`config.mk`:
```
export PLATFORM = ihp-sg13g2
export DESIGN_NAME = hex_display_scanner
export DESIGN_NICKNAME = d
export VERILOG_FILES = /design/src/rtl/hex_display_pkg.sv /design/src/rtl/hex_seg_lut.sv /design/src/rtl/hex_display_scanner.sv
export SDC_FILE = /design/constraint.sdc
export NUM_CORES = 1
export LEC_CHECK = 0
export BUFFER_PORTS_ARGS = -buffer_cell sg13g2_buf_2
export CAP_MARGIN = 20
export CELL_PAD_IN_SITES_DETAIL_PLACEMENT = 0
export CELL_PAD_IN_SITES_GLOBAL_PLACEMENT = 2
export CORE_MARGIN = 25
export CORE_UTILIZATION = 44
export DETAILED_ROUTE_END_ITERATION = 12
export GPL_TIMING_DRIVEN = 0
export PLACE_DENSITY_LB_ADDON = 0.08
export SLEW_MARGIN = 20
export SYNTH_ARGS = -nofsm -noshare
export SYNTH_HDL_FRONTEND = slang
export SYNTH_HIERARCHICAL = 1
export SYNTH_SLANG_ARGS = --single-unit
```
`constraint.sdc`:
```
create_clock -name clk -period 3.84 [get_ports clk]
set_clock_uncertainty 0.05 [all_clocks]
set_input_delay 1.152 -clock clk [delete_from_list [all_inputs] [get_ports clk]]
set_output_delay 1.152 -clock clk [all_outputs]
set_load 0.05 [all_outputs]
```
`src/rtl/hex_display_pkg.sv`:
```
// Shared segment encodings for the hex display scanner: active-low 7-segment codes, bit6=g .. bit0=a.
`default_nettype none

package hex_display_pkg;

  typedef logic [6:0] seg_code_t;

  localparam seg_code_t SEG_HEX_0 = 7'h40;
  localparam seg_code_t SEG_HEX_1 = 7'h79;
  localparam seg_code_t SEG_HEX_2 = 7'h24;
  localparam seg_code_t SEG_HEX_3 = 7'h30;
  localparam seg_code_t SEG_HEX_4 = 7'h19;
  localparam seg_code_t SEG_HEX_5 = 7'h12;
  localparam seg_code_t SEG_HEX_6 = 7'h02;
  localparam seg_code_t SEG_HEX_7 = 7'h78;
  localparam seg_code_t SEG_HEX_8 = 7'h00;
  localparam seg_code_t SEG_HEX_9 = 7'h18;
  localparam seg_code_t SEG_HEX_A = 7'h08;
  localparam seg_code_t SEG_HEX_B = 7'h03;
  localparam seg_code_t SEG_HEX_C = 7'h27;
  localparam seg_code_t SEG_HEX_D = 7'h21;
  localparam seg_code_t SEG_HEX_E = 7'h06;
  localparam seg_code_t SEG_HEX_F = 7'h0E;
  localparam seg_code_t SEG_BLANK = 7'h7F;

endpackage

`default_nettype wire

```
`src/rtl/hex_seg_lut.sv`:
```
// Combinational nibble to active-low 7-segment code lookup.
`default_nettype none

module hex_seg_lut
  import hex_display_pkg::*;
(
  input  logic [3:0] nibble_i,
  output seg_code_t  seg_n_o
);

  always_comb begin
    seg_n_o = SEG_BLANK;
    case (nibble_i)
      4'h0: seg_n_o = SEG_HEX_0;
      4'h1: seg_n_o = SEG_HEX_1;
      4'h2: seg_n_o = SEG_HEX_2;
      4'h3: seg_n_o = SEG_HEX_3;
      4'h4: seg_n_o = SEG_HEX_4;
      4'h5: seg_n_o = SEG_HEX_5;
      4'h6: seg_n_o = SEG_HEX_6;
      4'h7: seg_n_o = SEG_HEX_7;
      4'h8: seg_n_o = SEG_HEX_8;
      4'h9: seg_n_o = SEG_HEX_9;
      4'hA: seg_n_o = SEG_HEX_A;
      4'hB: seg_n_o = SEG_HEX_B;
      4'hC: seg_n_o = SEG_HEX_C;
      4'hD: seg_n_o = SEG_HEX_D;
      4'hE: seg_n_o = SEG_HEX_E;
      4'hF: seg_n_o = SEG_HEX_F;
    endcase
  end

endmodule

`default_nettype wire

```
`src/rtl/hex_display_scanner.sv`:
```
// Multiplexed hex display scanner: prescaled digit scan with dead time, shadowed
// loads applied at frame wrap, leading-zero blanking and selectable segment polarity.
`default_nettype none

module hex_display_scanner
  import hex_display_pkg::*;
#(
  parameter int NUM_DIGITS     = 4,
  parameter int SCAN_DIV       = 50000,
  parameter int BLANK_CYCLES   = 16,
  parameter bit SEG_ACTIVE_LOW = 1'b1
) (
  input  logic                    clk,
  input  logic                    rst,
  input  logic                    load,
  input  logic [4*NUM_DIGITS-1:0] data_in,
  input  logic [NUM_DIGITS-1:0]   dp_in,
  input  logic                    blank_lz,
  output logic [6:0]              seg_out,
  output logic                    dp_out,
  output logic [NUM_DIGITS-1:0]   dig_sel,
  output logic                    frame_done
);

  localparam int DW = 4 * NUM_DIGITS;
  localparam int CW = $clog2(SCAN_DIV);
  localparam int IW = $clog2(NUM_DIGITS);

  localparam logic [CW-1:0] CNT_LAST = CW'(SCAN_DIV - 1);
  localparam logic [CW-1:0] CNT_LIVE = CW'(BLANK_CYCLES);
  localparam logic [IW-1:0] IDX_LAST = IW'(NUM_DIGITS - 1);
  localparam seg_code_t     SEG_OFF  = SEG_ACTIVE_LOW ? SEG_BLANK : seg_code_t'(~SEG_BLANK);
  localparam logic          DP_OFF   = SEG_ACTIVE_LOW;

  logic [CW-1:0]         cnt_q, cnt_d;
  logic [IW-1:0]         idx_q, idx_d;
  logic                  w_slot_end, w_frame_wrap;

  logic [DW-1:0]         shd_data_q, act_data_q;
  logic [NUM_DIGITS-1:0] shd_dp_q, act_dp_q;
  logic                  shd_lz_q, act_lz_q, pend_q;

  logic [NUM_DIGITS-1:0] w_lz_mask;
  logic                  w_zero_run;
  logic [3:0]            w_nib;
  logic                  w_blank, w_dp_req;
  seg_code_t             w_lut_seg, w_seg_n;

  seg_code_t             seg_d, seg_q;
  logic                  dp_d, dp_q;
  logic [NUM_DIGITS-1:0] dig_sel_d, dig_sel_q;
  logic                  frame_done_q;

  always_comb begin
    w_slot_end   = (cnt_q == CNT_LAST);
    w_frame_wrap = w_slot_end && (idx_q == IDX_LAST);
    cnt_d        = w_slot_end ? '0 : cnt_q + 1'b1;
    idx_d        = idx_q;
    if (w_slot_end) begin
      idx_d = (idx_q == IDX_LAST) ? '0 : idx_q + 1'b1;
    end
  end

  // A digit is blanked when it and every digit above it hold zero; digit 0 never is.
  always_comb begin
    w_lz_mask  = '0;
    w_zero_run = 1'b1;
    for (int i = NUM_DIGITS - 1; i > 0; i--) begin
      w_zero_run   = w_zero_run & (act_data_q[4*i +: 4] == 4'h0);
      w_lz_mask[i] = act_lz_q & w_zero_run;
    end
  end

  always_comb begin
    w_nib    = act_data_q[3:0];
    w_blank  = 1'b0;
    w_dp_req = act_dp_q[0];
    for (int i = 1; i < NUM_DIGITS; i++) begin
      if (idx_q == IW'(i)) begin
        w_nib    = act_data_q[4*i +: 4];
        w_blank  = w_lz_mask[i];
        w_dp_req = act_dp_q[i];
      end
    end
  end

  hex_seg_lut u_lut (
    .nibble_i (w_nib),
    .seg_n_o  (w_lut_seg)
  );

  assign w_seg_n = w_blank ? SEG_BLANK : w_lut_seg;

  if (SEG_ACTIVE_LOW) begin : g_active_low
    assign seg_d = w_seg_n;
    assign dp_d  = ~w_dp_req;
  end else begin : g_active_high
    assign seg_d = ~w_seg_n;
    assign dp_d  = w_dp_req;
  end

  always_comb begin
    dig_sel_d = '1;
    for (int i = 0; i < NUM_DIGITS; i++) begin
      dig_sel_d[i] = !((cnt_q >= CNT_LIVE) && (idx_q == IW'(i)));
    end
  end

  always_ff @(posedge clk) begin
    if (!rst) begin
      cnt_q        <= '0;
      idx_q        <= '0;
      shd_data_q   <= '0;
      shd_dp_q     <= '0;
      shd_lz_q     <= 1'b0;
      act_data_q   <= '0;
      act_dp_q     <= '0;
      act_lz_q     <= 1'b0;
      pend_q       <= 1'b0;
      frame_done_q <= 1'b0;
      seg_q        <= SEG_OFF;
      dp_q         <= DP_OFF;
      dig_sel_q    <= '1;
    end else begin
      cnt_q        <= cnt_d;
      idx_q        <= idx_d;
      frame_done_q <= w_frame_wrap;
      seg_q        <= seg_d;
      dp_q         <= dp_d;
      dig_sel_q    <= dig_sel_d;
      if (w_frame_wrap && pend_q) begin
        act_data_q <= shd_data_q;
        act_dp_q   <= shd_dp_q;
        act_lz_q   <= shd_lz_q;
      end
      // A load coinciding with the wrap stays pending for the following frame.
      if (load) begin
        shd_data_q <= data_in;
        shd_dp_q   <= dp_in;
        shd_lz_q   <= blank_lz;
        pend_q     <= 1'b1;
      end else if (w_frame_wrap) begin
        pend_q <= 1'b0;
      end
    end
  end

  assign seg_out    = seg_q;
  assign dp_out     = dp_q;
  assign dig_sel    = dig_sel_q;
  assign frame_done = frame_done_q;

endmodule

`default_nettype wire

```
## Word level (Yosys, flattened, before mapping)

Memories as Yosys holds them, arrays and structs flattened. A register that Yosys moved wholly into a read port is not among the register bits.
Cells that the tools add are included.

| operators by class | value |
|---|---|
| add/sub/neg operators | 2 |
| bitwise logic cells | 7 |
| reductions and logical operators | 17 |
| eq/ne operators | 4 |
| magnitude comparators | 1 |
| multiplexer cells | 12 |

Operators with widths:

| cell | number |
|---|---|
| $add A16 B1 Y16 const B | 1 |
| $eq A16 B16 Y1 const B | 1 |
| $ge A16 B5 Y1 const B | 1 |
| $logic_not A4 Y1 | 3 |
| $mux W4 | 3 |
| $mux W1 | 8 |
| $logic_and A1 B1 Y1 | 6 |
| $and A1 B1 Y1 | 5 |
| $eq A2 B2 Y1 const B | 2 |
| $logic_not A1 Y1 | 4 |
| $reduce_or A2 Y1 | 2 |
| $add A2 B1 Y2 const B | 1 |
| $eq A2 B1 Y1 const B | 1 |
| $logic_not A2 Y1 | 1 |
| $mux W2 | 1 |
| $not A1 Y1 | 2 |
| $reduce_bool A2 Y1 | 1 |

| word-level totals | value |
|---|---|
| bits of input ports | 24 |
| word-level logic and storage cells | 56 |
| flip-flop bits (word level) | 67 |
| bits in read-only memories | 112 |
| memories | 1 |

Memories:

| memory | depth | bits a word | rd ports | clocked after Yosys merged registers in | wr ports | RTL line | RTL |
|---|---|---|---|---|---|---|---|
| (no name shown) | 16 | 7 | 1 | 1 | 0 | hex_seg_lut.sv:13 | `case (nibble_i)` |

## Logic depth before layout (Yosys ltp)

Gate-level depths: netlist (run 1).

| logic depth | value |
|---|---|
| depth after elaboration | 8 |
| depth in mapped cells | 6 |

## Modules after synthesis

Netlist (run 1), hierarchy kept.

By module, submodules not included:

| module | instances | area an instance (um^2) | sequential area each (um^2) | cells an instance |
|---|---|---|---|---|
| hex_display_scanner | 1 | 6,393.9 | 3,625.2 | 328 |
| hex_seg_lut | 1 | 268.5 | 0.0 | 31 |

## Worst setup path before layout (run 1)

OpenSTA, ideal clock, no wires.

| timing | value |
|---|---|
| path type | in2reg |
| start point | in rst |
| end point | reg act_data_q[0] |
| stages | 4 |
| arrival time | 1.688 ns |
| setup slack | 1.985 ns |
| path through | buf_1 dlygate4sd1_1 and2_1 mux2_1 |

RTL lines:

| item | RTL line | RTL |
|---|---|---|
| from (decl) | hex_display_scanner.sv:14 | `input logic rst,` |
| to (signal assigned) | hex_display_scanner.sv:132 | `act_data_q <= shd_data_q;` |
| to (decl) | hex_display_scanner.sv:39 | `logic [DW-1:0] shd_data_q, act_data_q;` |

## Worst setup path in the final report (run 1)

| timing | value |
|---|---|
| start point | in rst |
| end point | reg shd_dp_q[2] |

RTL lines:

| item | RTL line | RTL |
|---|---|---|
| to (signal assigned) | hex_display_scanner.sv:139 | `shd_dp_q <= dp_in;` |
| to (decl) | hex_display_scanner.sv:40 | `logic [NUM_DIGITS-1:0] shd_dp_q, act_dp_q;` |

No word-level cell between the ends.

==> metrics.log, run 1 <==
[metrics] type of the tightest min-delay check: register to register
[metrics] share of final-layout standard cells stronger than drive strength 1: 12.4%
[metrics] TritonCTS clock tree: built
[metrics] Avg Inst Size Synth: 18.6 µm²
[metrics] master cell of the clock root buffer: sg13g2_buf_4
[metrics] number of synthesized register bits: 74
[metrics] clock-pin slew of the registers on the worst-case setup and hold paths: 30 ps
[metrics] most congested layer reported by global routing: Metal2
[metrics] total overflow reported by the global router: 0
[metrics] area grow syn2layout: 20.9%
[metrics] number of instances resized during post-cts repair: 0
[metrics] static leakage: 450 nW
[metrics] number of DRC violations after detailed routing: 0
[metrics] Post-Route WL: 11,200 µm
[metrics] global-route Metal3 utilization: 8.16%
[metrics] Clk pwr share: 32.0%
[metrics] total of buffers placed on input and output ports: 34
[metrics] via count of the first global-routing pass: 2,926
[metrics] count of warnings emitted by yosys: 4
[metrics] net switching power: 0.251 mW
[metrics] clock insertion delay at the later pin of the skew report: 330 ps
[metrics] result of the run: finished with violations
[metrics] Metal2 usage: 14.0%
[metrics] Max Root-Sink Buffers: 2
[metrics] slew at the pin with the worst max-slew slack: 330 ps
[metrics] crit path launch type: input pin
[metrics] origin of the critical flop-to-flop path: cnt_q[0]
[metrics] Metal4 GRT Util: 0%
[metrics] Non-Filler Instances: 507
[metrics] pin count of the biggest net entering global routing: 17
[metrics] worst r2r dst: act_data_q[7]
[metrics] Hold EP: shd_data_q[1]
[metrics] Placed Cells incl. Taps: 484
[metrics] Comb power frac: 3.7%
[metrics] Max Cap Viol: 0
[metrics] crit end category: register
[metrics] Hold Slack: 255 ps
[metrics] horizontal extent of the die: 173 µm
[metrics] boundary pin count: 37
[metrics] synthesized instance count: 359
[metrics] Tapcell Cnt: 0
[metrics] power per cell area: 204 nW/µm²
[metrics] source of the worst hold timing path: shd_data_q[1]
[metrics] headroom to the max-slew limit: 86.9%
[metrics] CTS H-Tree Depth: 4
[metrics] post-route ant nets: 0
[metrics] Die Span Y: 173 µm
[metrics] cell depth of the worst flop-to-flop path: 6
[metrics] maximum ir drop on the vdd rail: 3000 µV
[metrics] worst path required time: 3990 ps
[metrics] Sequential Power Share: 64.3%
[metrics] cell row count: 32
[metrics] starting utilization of the core area: 45.0%
[metrics] Die ar.: 29,900 µm²
[metrics] maximum net fanout on the critical path: 8
[metrics] number of vias per cell after detailed routing: 5.34
[metrics] category of the critical setup timing path: input pin to register
[metrics] wire length of the first global-routing pass: 18,500 µm
[metrics] number of cells on the worst hold path: 2
[metrics] pins over their fanout limit: 1
[metrics] post-CTS repair timing setup buffer count: 0
[metrics] number of pins exceeding their max-slew limit in the final report: 0
[metrics] clock tree sinks: 74
[metrics] number of search-and-repair iterations in the first detailed-routing pass: 4
[metrics] number of antenna violations at the first check in global routing: 0
[metrics] data arrival time of the critical path: 2030 ps
[metrics] via total after detailed routing: 2,708
[metrics] unrepaired setup endpoints after global routing: no
[metrics] share of the clock period used by the worst path: 49.0%
[metrics] Antenna Diode Count: 0
[metrics] dominant synthesized flop cell: sg13g2_dfrbpq_1
[metrics] number of distinct library cell variants in the gate-level netlist after synthesis: 34
[metrics] Routed WL per cell: 22.2 µm
[metrics] total CTS buffers: 17
[metrics] worst reg-to-reg setup slack: 2080 ps
[metrics] total of endpoints with negative setup slack in the final report: 0
[metrics] Final Hold Violating Endpoints: 0
[metrics] highest achievable clock rate: 532 MHz
[metrics] final weighted congestion in routability-driven placement: 0.462
[metrics] Iteration-0 DRC Markers: 102
[metrics] hold buffer count at CTS: 0
[metrics] overall routing resource usage: 5.38%
[metrics] Total Nets Final: 527
[metrics] violated checks: max-fanout violations
[metrics] final total negative setup slack: 0 ps
[metrics] switching power share of the total: 15.3%
[metrics] Pint: 1.39 mW
[metrics] post-synthesis instance area: 6660 µm²
[metrics] register area share after synthesis: 54.4%
[metrics] post-DP HPWL: 8720 µm
[metrics] core outline area: 14,800 µm²
[metrics] shortest clock period the worst path allows after layout: 1880 ps
==> flip-flops by register name, indices dropped and copies added (netlist names) <==
| register | cells |
|---|---|
| shd_dp_q | 4 |
| seg_out | 7 |
| frame_done | 1 |
| dp_out | 1 |
| shd_lz_q | 1 |
| pend_q | 1 |
| dig_sel | 4 |
| shd_data_q | 16 |
| cnt_q | 16 |
| act_data_q | 16 |
| act_dp_q | 4 |
| idx_q | 2 |
| act_lz_q | 1 |
==> cells in the mapped netlist (all sizes together), types with 2 or more instances <==
library cell / count / share of area [%]
nor3: 7 / 1.1
nand2b: 22 / 3.0
nand2: 34 / 3.8
nand3: 9 / 1.2
nor4: 11 / 2.0
nand4: 5 / 0.82
a21oi: 28 / 3.8
nand3b: 10 / 1.9
nor2b: 6 / 0.87
xnor2: 10 / 2.2
dfrbpq: 74 / 54
dlygate4sd1: 2 / 0.44
nor2: 20 / 2.2
mux4: 5 / 2.9
o21ai: 10 / 1.4
and2: 44 / 6.0
inv: 8 / 0.65
a22oi: 2 / 0.33
buf: 19 / 2.9
mux2: 22 / 6.0
xor2: 5 / 1.1
==> critical path, cell delays in order <==
cell and delay, ps:
sg13g2_buf_1 180, sg13g2_inv_1 110, sg13g2_buf_1 180, sg13g2_buf_1 150
sg13g2_buf_1 160, sg13g2_a21oi_1 100
==> cells by family after synthesis <==
group,share of synthesized area [%]
simple gates,23.6
flops,54.4
compound gates,5.69
buf+inv,4.03
mux,8.85
xor+xnor,3.27
other cells,0.109
==> routing by layer <==
layer	vias up	part of all wire, %	wire length (µm)
Metal5	-	0	0
Metal4	0	2.0	224
Metal3	37	43	4780
Metal2	1169	55	6230
Metal1	1502	-	-
==> final cells by class <==
| cell class | instances | area (µm²) |
|---|---|---|
| flip-flops and latches | 74 | 3630 |
| repair buffers | 52 | 439 |
| tie cells | 74 | 537 |
| clock buffers | 17 | 392 |
| inverters | 8 | 43.5 |
| clock inverters | 6 | 32.7 |
| multi-input cells | 255 | 2760 |
| plain buffers | 21 | 225 |
| fillers | 870 | 6750 |
==> metrics by stage <==
| stage | worst slack (ps) | utilization [%] | power (mW) | cell area, µm² |
|---|---|---|---|---|
| global route | 1850 | 54.4 | 1.70 | 8060 |
| global placement | 1720 | 50.7 | 1.12 | 7500 |
| floorplan | 1980 | - | 1.11 | 7190 |
| CTS | 1940 | 54.4 | 1.66 | 8060 |
| detailed placement | 1580 | 51.5 | 1.13 | 7630 |
| finish | 1960 | 54.4 | 1.64 | 8060 |
==> power by group through the flow <==
stage / clock network (mW) / registers, mW / logic, mW
2_1_floorplan: 0 / 1.07 / 0.0345
6_report: 0.526 / 1.06 / 0.0612
5_1_grt: 0.572 / 1.06 / 0.0703
4_1_cts: 0.543 / 1.06 / 0.0614
3_3_place_gp: 0 / 1.07 / 0.0569
3_5_place_dp: 0 / 1.07 / 0.0612
==> how the worst max path moves through the flow <==
stage	end	start	depth (start not counted)	slack (ps)
5_1_grt	shd_dp_q[2]	rst	6	1850
6_report	shd_dp_q[2]	rst	6	1960
3_5_place_dp	shd_dp_q[2]	rst	6	1580
2_1_floorplan	act_data_q[0]	rst	4	1980
4_1_cts	shd_dp_q[2]	rst	6	1940
3_3_place_gp	idx_q[0]	rst	4	1720
==> placed cells by master (no fill, tap or decap), types with 10 or more instances in the layout <==
| cell | instances |
|---|---|
| sg13g2_buf_1 | 32 |
| sg13g2_and2_1 | 44 |
| sg13g2_buf_2 | 35 |
| sg13g2_buf_8 | 19 |
| sg13g2_nand2b_1 | 22 |
| sg13g2_a21oi_1 | 28 |
| sg13g2_nor4_1 | 10 |
| sg13g2_nand2_1 | 32 |
| sg13g2_xnor2_1 | 10 |
| sg13g2_nand3b_1 | 10 |
| sg13g2_tiehi | 74 |
| sg13g2_mux2_1 | 22 |
| sg13g2_nor2_1 | 20 |
| sg13g2_o21ai_1 | 10 |
| sg13g2_inv_1 | 14 |
| sg13g2_dfrbpq_1 | 74 |
Power figures use the tool's default switching activity.
==> run 2: changes to the inputs <==
--- a/config.mk
+++ b/config.mk
@@ -5,12 +5,13 @@
 export SDC_FILE = /design/constraint.sdc
 export NUM_CORES = 1
 export LEC_CHECK = 0
+export ABC_AREA = 1
 export BUFFER_PORTS_ARGS = -buffer_cell sg13g2_buf_2
 export CAP_MARGIN = 20
 export CELL_PAD_IN_SITES_DETAIL_PLACEMENT = 0
 export CELL_PAD_IN_SITES_GLOBAL_PLACEMENT = 2
 export CORE_MARGIN = 25
-export CORE_UTILIZATION = 44
+export CORE_UTILIZATION = 39
 export DETAILED_ROUTE_END_ITERATION = 12
 export GPL_TIMING_DRIVEN = 0
 export PLACE_DENSITY_LB_ADDON = 0.08
==> constraint.sdc (replaced) <==
create_clock -name clk -period 1.8 [get_ports clk]
set_clock_uncertainty 0.05 [all_clocks]
set_input_delay 0.54 -clock clk [delete_from_list [all_inputs] [get_ports clk]]
set_output_delay 0.54 -clock clk [all_outputs]
set_load 0.05 [all_outputs]
==> run 2 against run 1 <==
  * The run still ends with max-fanout violations unresolved
  * First-iteration DRC count is 17% higher
  * Via count down 2.4%
  * Clock power is 110% higher
  * Final area decreased by 7.2%
  * Cell count grew 0.99%
  * Combinational power is 96% higher
  * Die area is 1.5% higher
  * Clock-buffer cell count stayed put
  * Utilization fell by 4.5 points
  * Sequential share of layout area up 3.5 points
  * Largest power group unchanged
==> metrics.log, run 2 <==
[metrics] result of the run: finished with violations (unchanged)
[metrics] violated checks: max-fanout violations (unchanged)
[metrics] shortest clock period the worst path allows after layout: 1620 ps
[metrics] detailed-routed wire length on Metal3: 4720 µm (was 4780 µm)
[metrics] hold buffer count at CTS: 0 (unchanged)
[metrics] synthesized instance count: 359 (unchanged)
[metrics] crit end category: register (unchanged)
[metrics] final total negative setup slack: 0 ps (unchanged)
[metrics] maximum ir drop on the vdd rail: 5390 µV (was 3000 µV)
[metrics] post-route Metal2 wirelength: 5860 µm (was 6230 µm)
[metrics] final weighted congestion in routability-driven placement: 0.482 (was 0.462)
[metrics] master cell of the clock root buffer: sg13g2_buf_4 (unchanged)
[metrics] number of distinct library cell variants in the gate-level netlist after synthesis: 29 (was 34)
[metrics] starting utilization of the core area: 40.3% (was 45.0%)
[metrics] via total after detailed routing: 2,643 (was 2,708)
[metrics] Post-Route WL: 10,900 µm (was 11,200 µm)
[metrics] pins over their fanout limit: 1 (unchanged)
[metrics] post-synthesis instance area: 6030 µm² (was 6660 µm²)
[metrics] share of the clock period used by the worst path: 90.0%
[metrics] library cell with the largest summed area after synthesis: sg13g2_dfrbpq_1 (unchanged)
[metrics] cell row count: 32 (unchanged)
[metrics] category of the critical setup timing path: register to register (was input pin to register)
[metrics] number of antenna violations at the first check in global routing: 0 (unchanged)
[metrics] horizontal extent of the die: 174 µm (was 173 µm)
[metrics] slew at the pin with the worst max-slew slack: 313 ps (was 330 ps)
[metrics] Final Hold Violating Endpoints: 0 (unchanged)
[metrics] area grow syn2layout: 24.0% (was 20.9%)
[metrics] Die ar.: 30,400 µm² (was 29,900 µm²)
[metrics] Iteration-0 DRC Markers: 119 (was 102)
[metrics] Antenna Diode Count: 0 (unchanged)
[metrics] pin count of the biggest net entering global routing: 17 (unchanged)
[metrics] post-route ant nets: 0 (unchanged)
[metrics] number of vias per cell after detailed routing: 5.16 (was 5.34)
[metrics] crit path launch type: register (was input pin)
[metrics] total CTS buffers: 17 (unchanged)
[metrics] Max Root-Sink Buffers: 2 (unchanged)
[metrics] Max Cap Viol: 0 (unchanged)
[metrics] wire length of the first global-routing pass: 17,200 µm (was 18,500 µm)
[metrics] TritonCTS clock tree: built (unchanged)
[metrics] number of pins exceeding their max-slew limit in the final report: 0 (unchanged)
[metrics] total of endpoints with negative setup slack in the final report: 0 (unchanged)
[metrics] largest registers ranked by flip-flop count: act_data_q: 16 flops, cnt_q: 16 flops, shd_data_q: 16 flops (unchanged)
[metrics] via count of the first global-routing pass: 2,779 (was 2,926)
[metrics] highest achievable clock rate: 617 MHz
[metrics] type of the tightest min-delay check: register to register (unchanged)
[metrics] Avg Inst Size Synth: 16.8 µm² (was 18.6 µm²)
[metrics] Die Span Y: 174 µm (was 173 µm)
[metrics] top cell type's share of synthesized area: 60.1% (was 54.4%)
[metrics] headroom to the max-slew limit: 87.5% (was 86.9%)
[metrics] dominant synthesized flop cell: sg13g2_dfrbpq_1 (unchanged)
[metrics] post-DP HPWL: 8500 µm (was 8720 µm)
[metrics] count of warnings emitted by yosys: 4 (unchanged)
[metrics] data arrival time of the critical path: 1770 ps (was 2030 ps)
[metrics] Total Nets Final: 532 (was 527)
[metrics] clock-pin slew of the registers on the worst-case setup and hold paths: 30 ps (about the same)
[metrics] register area share after synthesis: 60.1% (was 54.4%)
[metrics] maximum net fanout on the critical path: 8 (unchanged)
[metrics] power per cell area: 467 nW/µm² (was 204 nW/µm²)
[metrics] final total power: 3.49 mW (was 1.64 mW)
[metrics] Metal4 WL: 310 µm (was 224 µm)
[metrics] total overflow reported by the global router: 0 (unchanged)
[metrics] CTS H-Tree Depth: 4 (unchanged)
[metrics] overall routing resource usage: 5.06% (was 5.38%)
[metrics] number of synthesized register bits: 74 (unchanged)
[metrics] static leakage: 497 nW (was 450 nW)
[metrics] total of buffers placed on input and output ports: 35 (was 34)
[metrics] number of DRC violations after detailed routing: 0 (unchanged)
[metrics] number of search-and-repair iterations in the first detailed-routing pass: 4 (unchanged)
[metrics] clock tree sinks: 74 (unchanged)
[metrics] synth top area cells: sg13g2_dfrbpq_1, sg13g2_o21ai_1, sg13g2_a21oi_1 (was sg13g2_dfrbpq_1, sg13g2_and2_1, sg13g2_mux2_1)
[metrics] Routed WL per cell: 21.3 µm (was 22.2 µm)
[metrics] core outline area: 15,000 µm² (was 14,800 µm²)
[metrics] worst reg-to-reg setup slack: 180 ps (was 2080 ps)
[metrics] Filler Cells Inserted: 904 (was 870)
[metrics] clock insertion delay at the later pin of the skew report: 330 ps (about the same)
[metrics] top-count cell post-synth: sg13g2_dfrbpq_1 (unchanged)
[metrics] share of final-layout standard cells stronger than drive strength 1: 13.7% (was 12.4%)
[metrics] cell types with the highest counts after synthesis: sg13g2_dfrbpq_1, sg13g2_o21ai_1, sg13g2_a21oi_1 (was sg13g2_dfrbpq_1, sg13g2_and2_1, sg13g2_nand2_1)
[metrics] worst path required time: 1950 ps (was 3990 ps)
[metrics] commonest cells after routing, fill and taps aside: sg13g2_dfrbpq_1, sg13g2_tiehi, sg13g2_inv_1, sg13g2_o21ai_1, sg13g2_a21oi_1 (was sg13g2_dfrbpq_1, sg13g2_tiehi, sg13g2_and2_1, sg13g2_buf_2)
[metrics] Tapcell Cnt: 0 (unchanged)
[metrics] boundary pin count: 37 (unchanged)
[run 2: cell count changes after synthesis, sizes merged, moves of 9 or more]
cell	before	now
a21oi	28	47
nor3	7	20
inv	8	46
nand3b	10	1
xnor2	10	0
nand2b	22	11
o21ai	10	49
and2	44	3
mux2	22	0
[run 2: cell type report]
cell class,instances,area [µm²],area share (%)
inverter,46,252,3.37
multi-input combinational,220,2000,26.8
buffer,18,151,2.01
clock buffer,17,392,5.24
timing repair buffer,57,486,6.50
clock inverter,6,32.7,0.437
tie,74,537,7.18
sequential,74,3630,48.5
[run 2: timing repair]
item	4_1_cts	5_1_grt
setup endpoints to repair	0	23
setup buffers	0	5
resized for setup	0	6
[run 2: metal layers]
layer   share of wire (%)  up-vias  GRT usage [%]
Metal5                  0        -              0
Metal3                 43       29           8.22
Metal2                 54     1123           12.5
Metal4                2.8        0              0
Metal1                  -     1491              -
[run 2: power by group]
| group | switching, mW | internal (mW) | total [mW] |
|---|---|---|---|
| clock | 0.437 | 0.679 | 1.12 |
| sequential | 0.00730 | 2.25 | 2.25 |
| combinational | 0.0839 | 0.0363 | 0.120 |
[run 2: metrics by stage]
stage               worst slack [ps]  util [%]  cell area (µm²)  instances  hold WS, ps
floorplan                        426         -             6560        432          208
detailed placement             -23.6      46.7             7000        484          227
global route                   -2.10      49.9             7480        512          260
CTS                             10.0      49.6             7430        507          238
finish                           179      49.9             7480        512          233
global placement                47.0      45.9             6880        467          219
[run 2: cells by family after synthesis]
| kind of cell | synth area share (%) |
|---|---|
| AO/OA/AOI/OAI | 16.3 |
| XOR/XNOR | 0.241 |
| flip-flops | 60.1 |
| buffers and inverters | 6.68 |
| other | 0.120 |
| AND/OR/NAND/NOR | 16.5 |
[run 2: worst max-delay path: stages, from the launching register on]
cell and delay (ps):
sg13g2_dfrbpq_1 230, sg13g2_nand2_2 110, sg13g2_inv_1 80, sg13g2_buf_1 110, sg13g2_buf_2 130, sg13g2_a221oi_1 50, sg13g2_a22oi_1 160, sg13g2_buf_8 110
sg13g2_buf_2 110, sg13g2_xor2_1 150, sg13g2_nand2_1 70, sg13g2_nand3_1 40, sg13g2_nand2b_1 80
[run 2: final timing paths]
check / from / to / cells past startpoint
worst max-delay path: idx_q[1] / seg_out[1] / 12
worst min-delay path: cnt_q[0] / cnt_q[0] / 1
worst max register to register: idx_q[1] / seg_out[1] / 12
worst min register to register: cnt_q[0] / cnt_q[0] / 1
==> run 3: changes to the inputs <==
--- a/config.mk
+++ b/config.mk
@@ -9,13 +9,12 @@
 export BUFFER_PORTS_ARGS = -buffer_cell sg13g2_buf_2
 export CAP_MARGIN = 20
 export CELL_PAD_IN_SITES_DETAIL_PLACEMENT = 0
-export CELL_PAD_IN_SITES_GLOBAL_PLACEMENT = 2
+export CELL_PAD_IN_SITES_GLOBAL_PLACEMENT = 1
 export CORE_MARGIN = 25
-export CORE_UTILIZATION = 39
+export CORE_UTILIZATION = 46
 export DETAILED_ROUTE_END_ITERATION = 12
 export GPL_TIMING_DRIVEN = 0
 export PLACE_DENSITY_LB_ADDON = 0.08
-export SLEW_MARGIN = 20
 export SYNTH_ARGS = -nofsm -noshare
 export SYNTH_HDL_FRONTEND = slang
 export SYNTH_HIERARCHICAL = 1
==> run 3 against run 2 <==
  * The run still ends with max-fanout violations unresolved
  * First-iteration DRC count is 34% lower
  * Sequential power barely moved
  * Utilization rose by 10 points
  * Die area shrank 11%
  * Combinational power hardly changed
  * Fmax shrank 0.63%
  * Register-to-register slack about the same
  * Global-route usage grew 0.65 points
  * Final area hardly changed
  * Via count shrank 0.42%
  * Cell count shrank 0.59%
  * Non-clock buffer count is 3 lower
==> metrics.log, run 3 (synthesis results as in run 2) <==
[metrics] result of the run: finished with violations (unchanged)
[metrics] violated checks: max-fanout violations (unchanged)
[metrics] wire length of the first global-routing pass: 17,200 µm (about the same)
[metrics] Max Root-Sink Buffers: 2 (unchanged)
[metrics] number of search-and-repair iterations in the first detailed-routing pass: 4 (unchanged)
[metrics] type of the tightest min-delay check: register to register (unchanged)
[metrics] data arrival time of the critical path: 1790 ps (was 1770 ps)
[metrics] starting utilization of the core area: 48.4% (was 40.3%)
[metrics] power per cell area: 467 nW/µm² (about the same)
[metrics] total CTS buffers: 17 (unchanged)
[metrics] final instance area: 7470 µm² (was 7480 µm²)
[metrics] via count of the first global-routing pass: 2,870 (was 2,779)
[metrics] final total negative setup slack: 0 ps (unchanged)
[metrics] Final Hold Violating Endpoints: 0 (unchanged)
[metrics] Comb power frac: 3.5% (was 3.4%)
[metrics] Pint: 2.96 mW (about the same)
[metrics] Antenna Diode Count: 0 (unchanged)
[metrics] post-DP HPWL: 8130 µm (was 8500 µm)
[metrics] Clk pwr share: 31.9% (was 32.0%)
[metrics] total of buffers placed on input and output ports: 35 (unchanged)
[metrics] total overflow reported by the global router: 0 (unchanged)
[metrics] overall routing resource usage: 5.71% (was 5.06%)
[metrics] clock insertion delay at the later pin of the skew report: 330 ps (about the same)
[metrics] Tapcell Cnt: 0 (unchanged)
[metrics] crit path launch type: register (unchanged)
[metrics] pin count of the biggest net entering global routing: 17 (unchanged)
[metrics] horizontal extent of the die: 165 µm (was 174 µm)
[metrics] post-route ant nets: 0 (unchanged)
[metrics] least setup slack across all paths after layout: 169 ps (was 179 ps)
[metrics] category of the critical setup timing path: register to register (unchanged)
[metrics] Post-Place Cell Area: 7000 µm² (unchanged)
[metrics] area grow syn2layout: 23.9% (was 24.0%)
[metrics] Placement Setup Slack: -66.3 ps (was -23.6 ps)
[metrics] maximum ir drop on the vdd rail: 4360 µV (was 5390 µV)
[metrics] slew at the pin with the worst max-slew slack: 311 ps (was 313 ps)
[metrics] number of DRC violations after detailed routing: 0 (unchanged)
[metrics] pins over their fanout limit: 1 (unchanged)
[metrics] Post-Route WL: 10,400 µm (was 10,900 µm)
[metrics] detailed-routed wire length on Metal3: 4540 µm (was 4720 µm)
[metrics] number of pins exceeding their max-slew limit in the final report: 0 (unchanged)
[metrics] Routed WL per cell: 20.4 µm (was 21.3 µm)
[metrics] core outline area: 12,500 µm² (was 15,000 µm²)
[metrics] static leakage: 347 nW (was 497 nW)
[metrics] clock tree sinks: 74 (unchanged)
[metrics] unrepaired setup endpoints after global routing: no
[metrics] Die Span Y: 165 µm (was 174 µm)
[metrics] total of endpoints with negative setup slack in the final report: 0 (unchanged)
[metrics] master cell of the clock root buffer: sg13g2_buf_4 (unchanged)
[metrics] largest registers ranked by flip-flop count: act_data_q: 16 flops, cnt_q: 16 flops, shd_data_q: 16 flops (unchanged)
[metrics] headroom to the max-slew limit: 87.6% (was 87.5%)
[metrics] highest achievable clock rate: 613 MHz (was 617 MHz)
[metrics] Metal4 WL: 222 µm (was 310 µm)
[metrics] commonest cells after routing, fill and taps aside: sg13g2_dfrbpq_1, sg13g2_tiehi, sg13g2_inv_1, sg13g2_o21ai_1, sg13g2_a21oi_1 (unchanged)
[metrics] share of final-layout standard cells stronger than drive strength 1: 13.9% (was 13.7%)
[metrics] Total Nets Final: 529 (was 532)
[metrics] Iteration-0 DRC Markers: 79 (was 119)
[metrics] post-route Metal2 wirelength: 5640 µm (was 5860 µm)
[metrics] Sequential Power Share: 64.6% (about the same)
[metrics] net switching power: 0.526 mW (was 0.529 mW)
[metrics] shortest clock period the worst path allows after layout: 1630 ps (was 1620 ps)
[metrics] number of vias per cell after detailed routing: 5.17 (was 5.16)
[metrics] boundary pin count: 37 (unchanged)
[metrics] cell row count: 29 (was 32)
[metrics] switching power share of the total: 15.1% (about the same)
[metrics] via total after detailed routing: 2,632 (was 2,643)
[metrics] worst path required time: 1960 ps (was 1950 ps)
[metrics] final weighted congestion in routability-driven placement: 0.512 (was 0.482)
[metrics] Max Cap Viol: 0 (unchanged)
[metrics] clock-pin slew of the registers on the worst-case setup and hold paths: 30 ps (about the same)
[metrics] number of antenna violations at the first check in global routing: 0 (unchanged)
[metrics] CTS H-Tree Depth: 4 (unchanged)
[metrics] share of the clock period used by the worst path: 90.6% (was 90.0%)
[metrics] TritonCTS clock tree: built (unchanged)
[metrics] crit end category: register (unchanged)
[metrics] Die ar.: 27,100 µm² (was 30,400 µm²)
[metrics] maximum net fanout on the critical path: 8 (unchanged)
run 3: cell types whose count changed in the layout (fill, tap and decap cells not counted):
cell           previous run  this run
sg13g2_buf_8             17        18
sg13g2_buf_2             42        41
sg13g2_buf_1             32        29
sg13g2_and3_1             1         0
sg13g2_and3_2             0         1
run 3: final timing paths:
kind | end | depth (start not counted) | from | slack (ps)
worst max register to register | seg_out[1] | 12 | idx_q[1] | 170
worst min register to register | cnt_q[0] | 1 | cnt_q[0] | 230
worst min-delay path | cnt_q[0] | 1 | cnt_q[0] | 230
worst max-delay path | seg_out[1] | 12 | idx_q[1] | 170
run 3: what timing repair did:
action / CTS / global route
setup buffers: 0 / 2
endpoints found under the setup margin: 0 / 23
resized for setup: 0 / 7
hold buffers: 0 / 0
run 3: through the flow:
step	power (mW)	hold slack, ps	cells	util [%]
3_3_place_gp	2.39	220	467	55.2
2_1_floorplan	2.35	208	432	-
3_5_place_dp	2.39	224	484	56.1
6_report	3.49	234	509	59.9
5_1_grt	3.60	246	509	59.9
4_1_cts	3.52	234	507	59.6
run 3: area by class of cell:
class | instances | area, µm²
fill | 675 | 5000
sequential | 74 | 3630
multi-input combinational | 220 | 2000
tie | 74 | 537
timing repair buffer | 54 | 477
clock buffer | 17 | 392
inverter | 46 | 252
buffer | 18 | 152
clock inverter | 6 | 32.7
run 3: critical path: stages, from the launching register on:
cell             delay (ps)
sg13g2_dfrbpq_1         220
sg13g2_nand2_2          100
sg13g2_inv_1             80
sg13g2_buf_1            120
sg13g2_buf_2            140
sg13g2_a221oi_1          60
sg13g2_a22oi_1          160
sg13g2_buf_8            110
sg13g2_buf_2            110
sg13g2_xor2_1           160
sg13g2_nand2_1           70
sg13g2_nand3_1           40
sg13g2_nand2b_1          70
run 3: per-layer routing:
layer	global-route usage [%]	share of wire, %	up-vias
Metal5	0	0	-
Metal4	0	2.1	0
Metal3	9.17	44	34
Metal2	14.2	54	1118
Metal1	-	-	1480
run 3: power groups by stage:
stage,Clock [mW],Sequential (mW),Combinational [mW]
after global routing,1.21,2.25,0.140
final,1.11,2.25,0.121
after global placement,0,2.27,0.112
after detailed placement,0,2.27,0.120
after floorplan,0,2.28,0.0624
after CTS,1.15,2.25,0.121
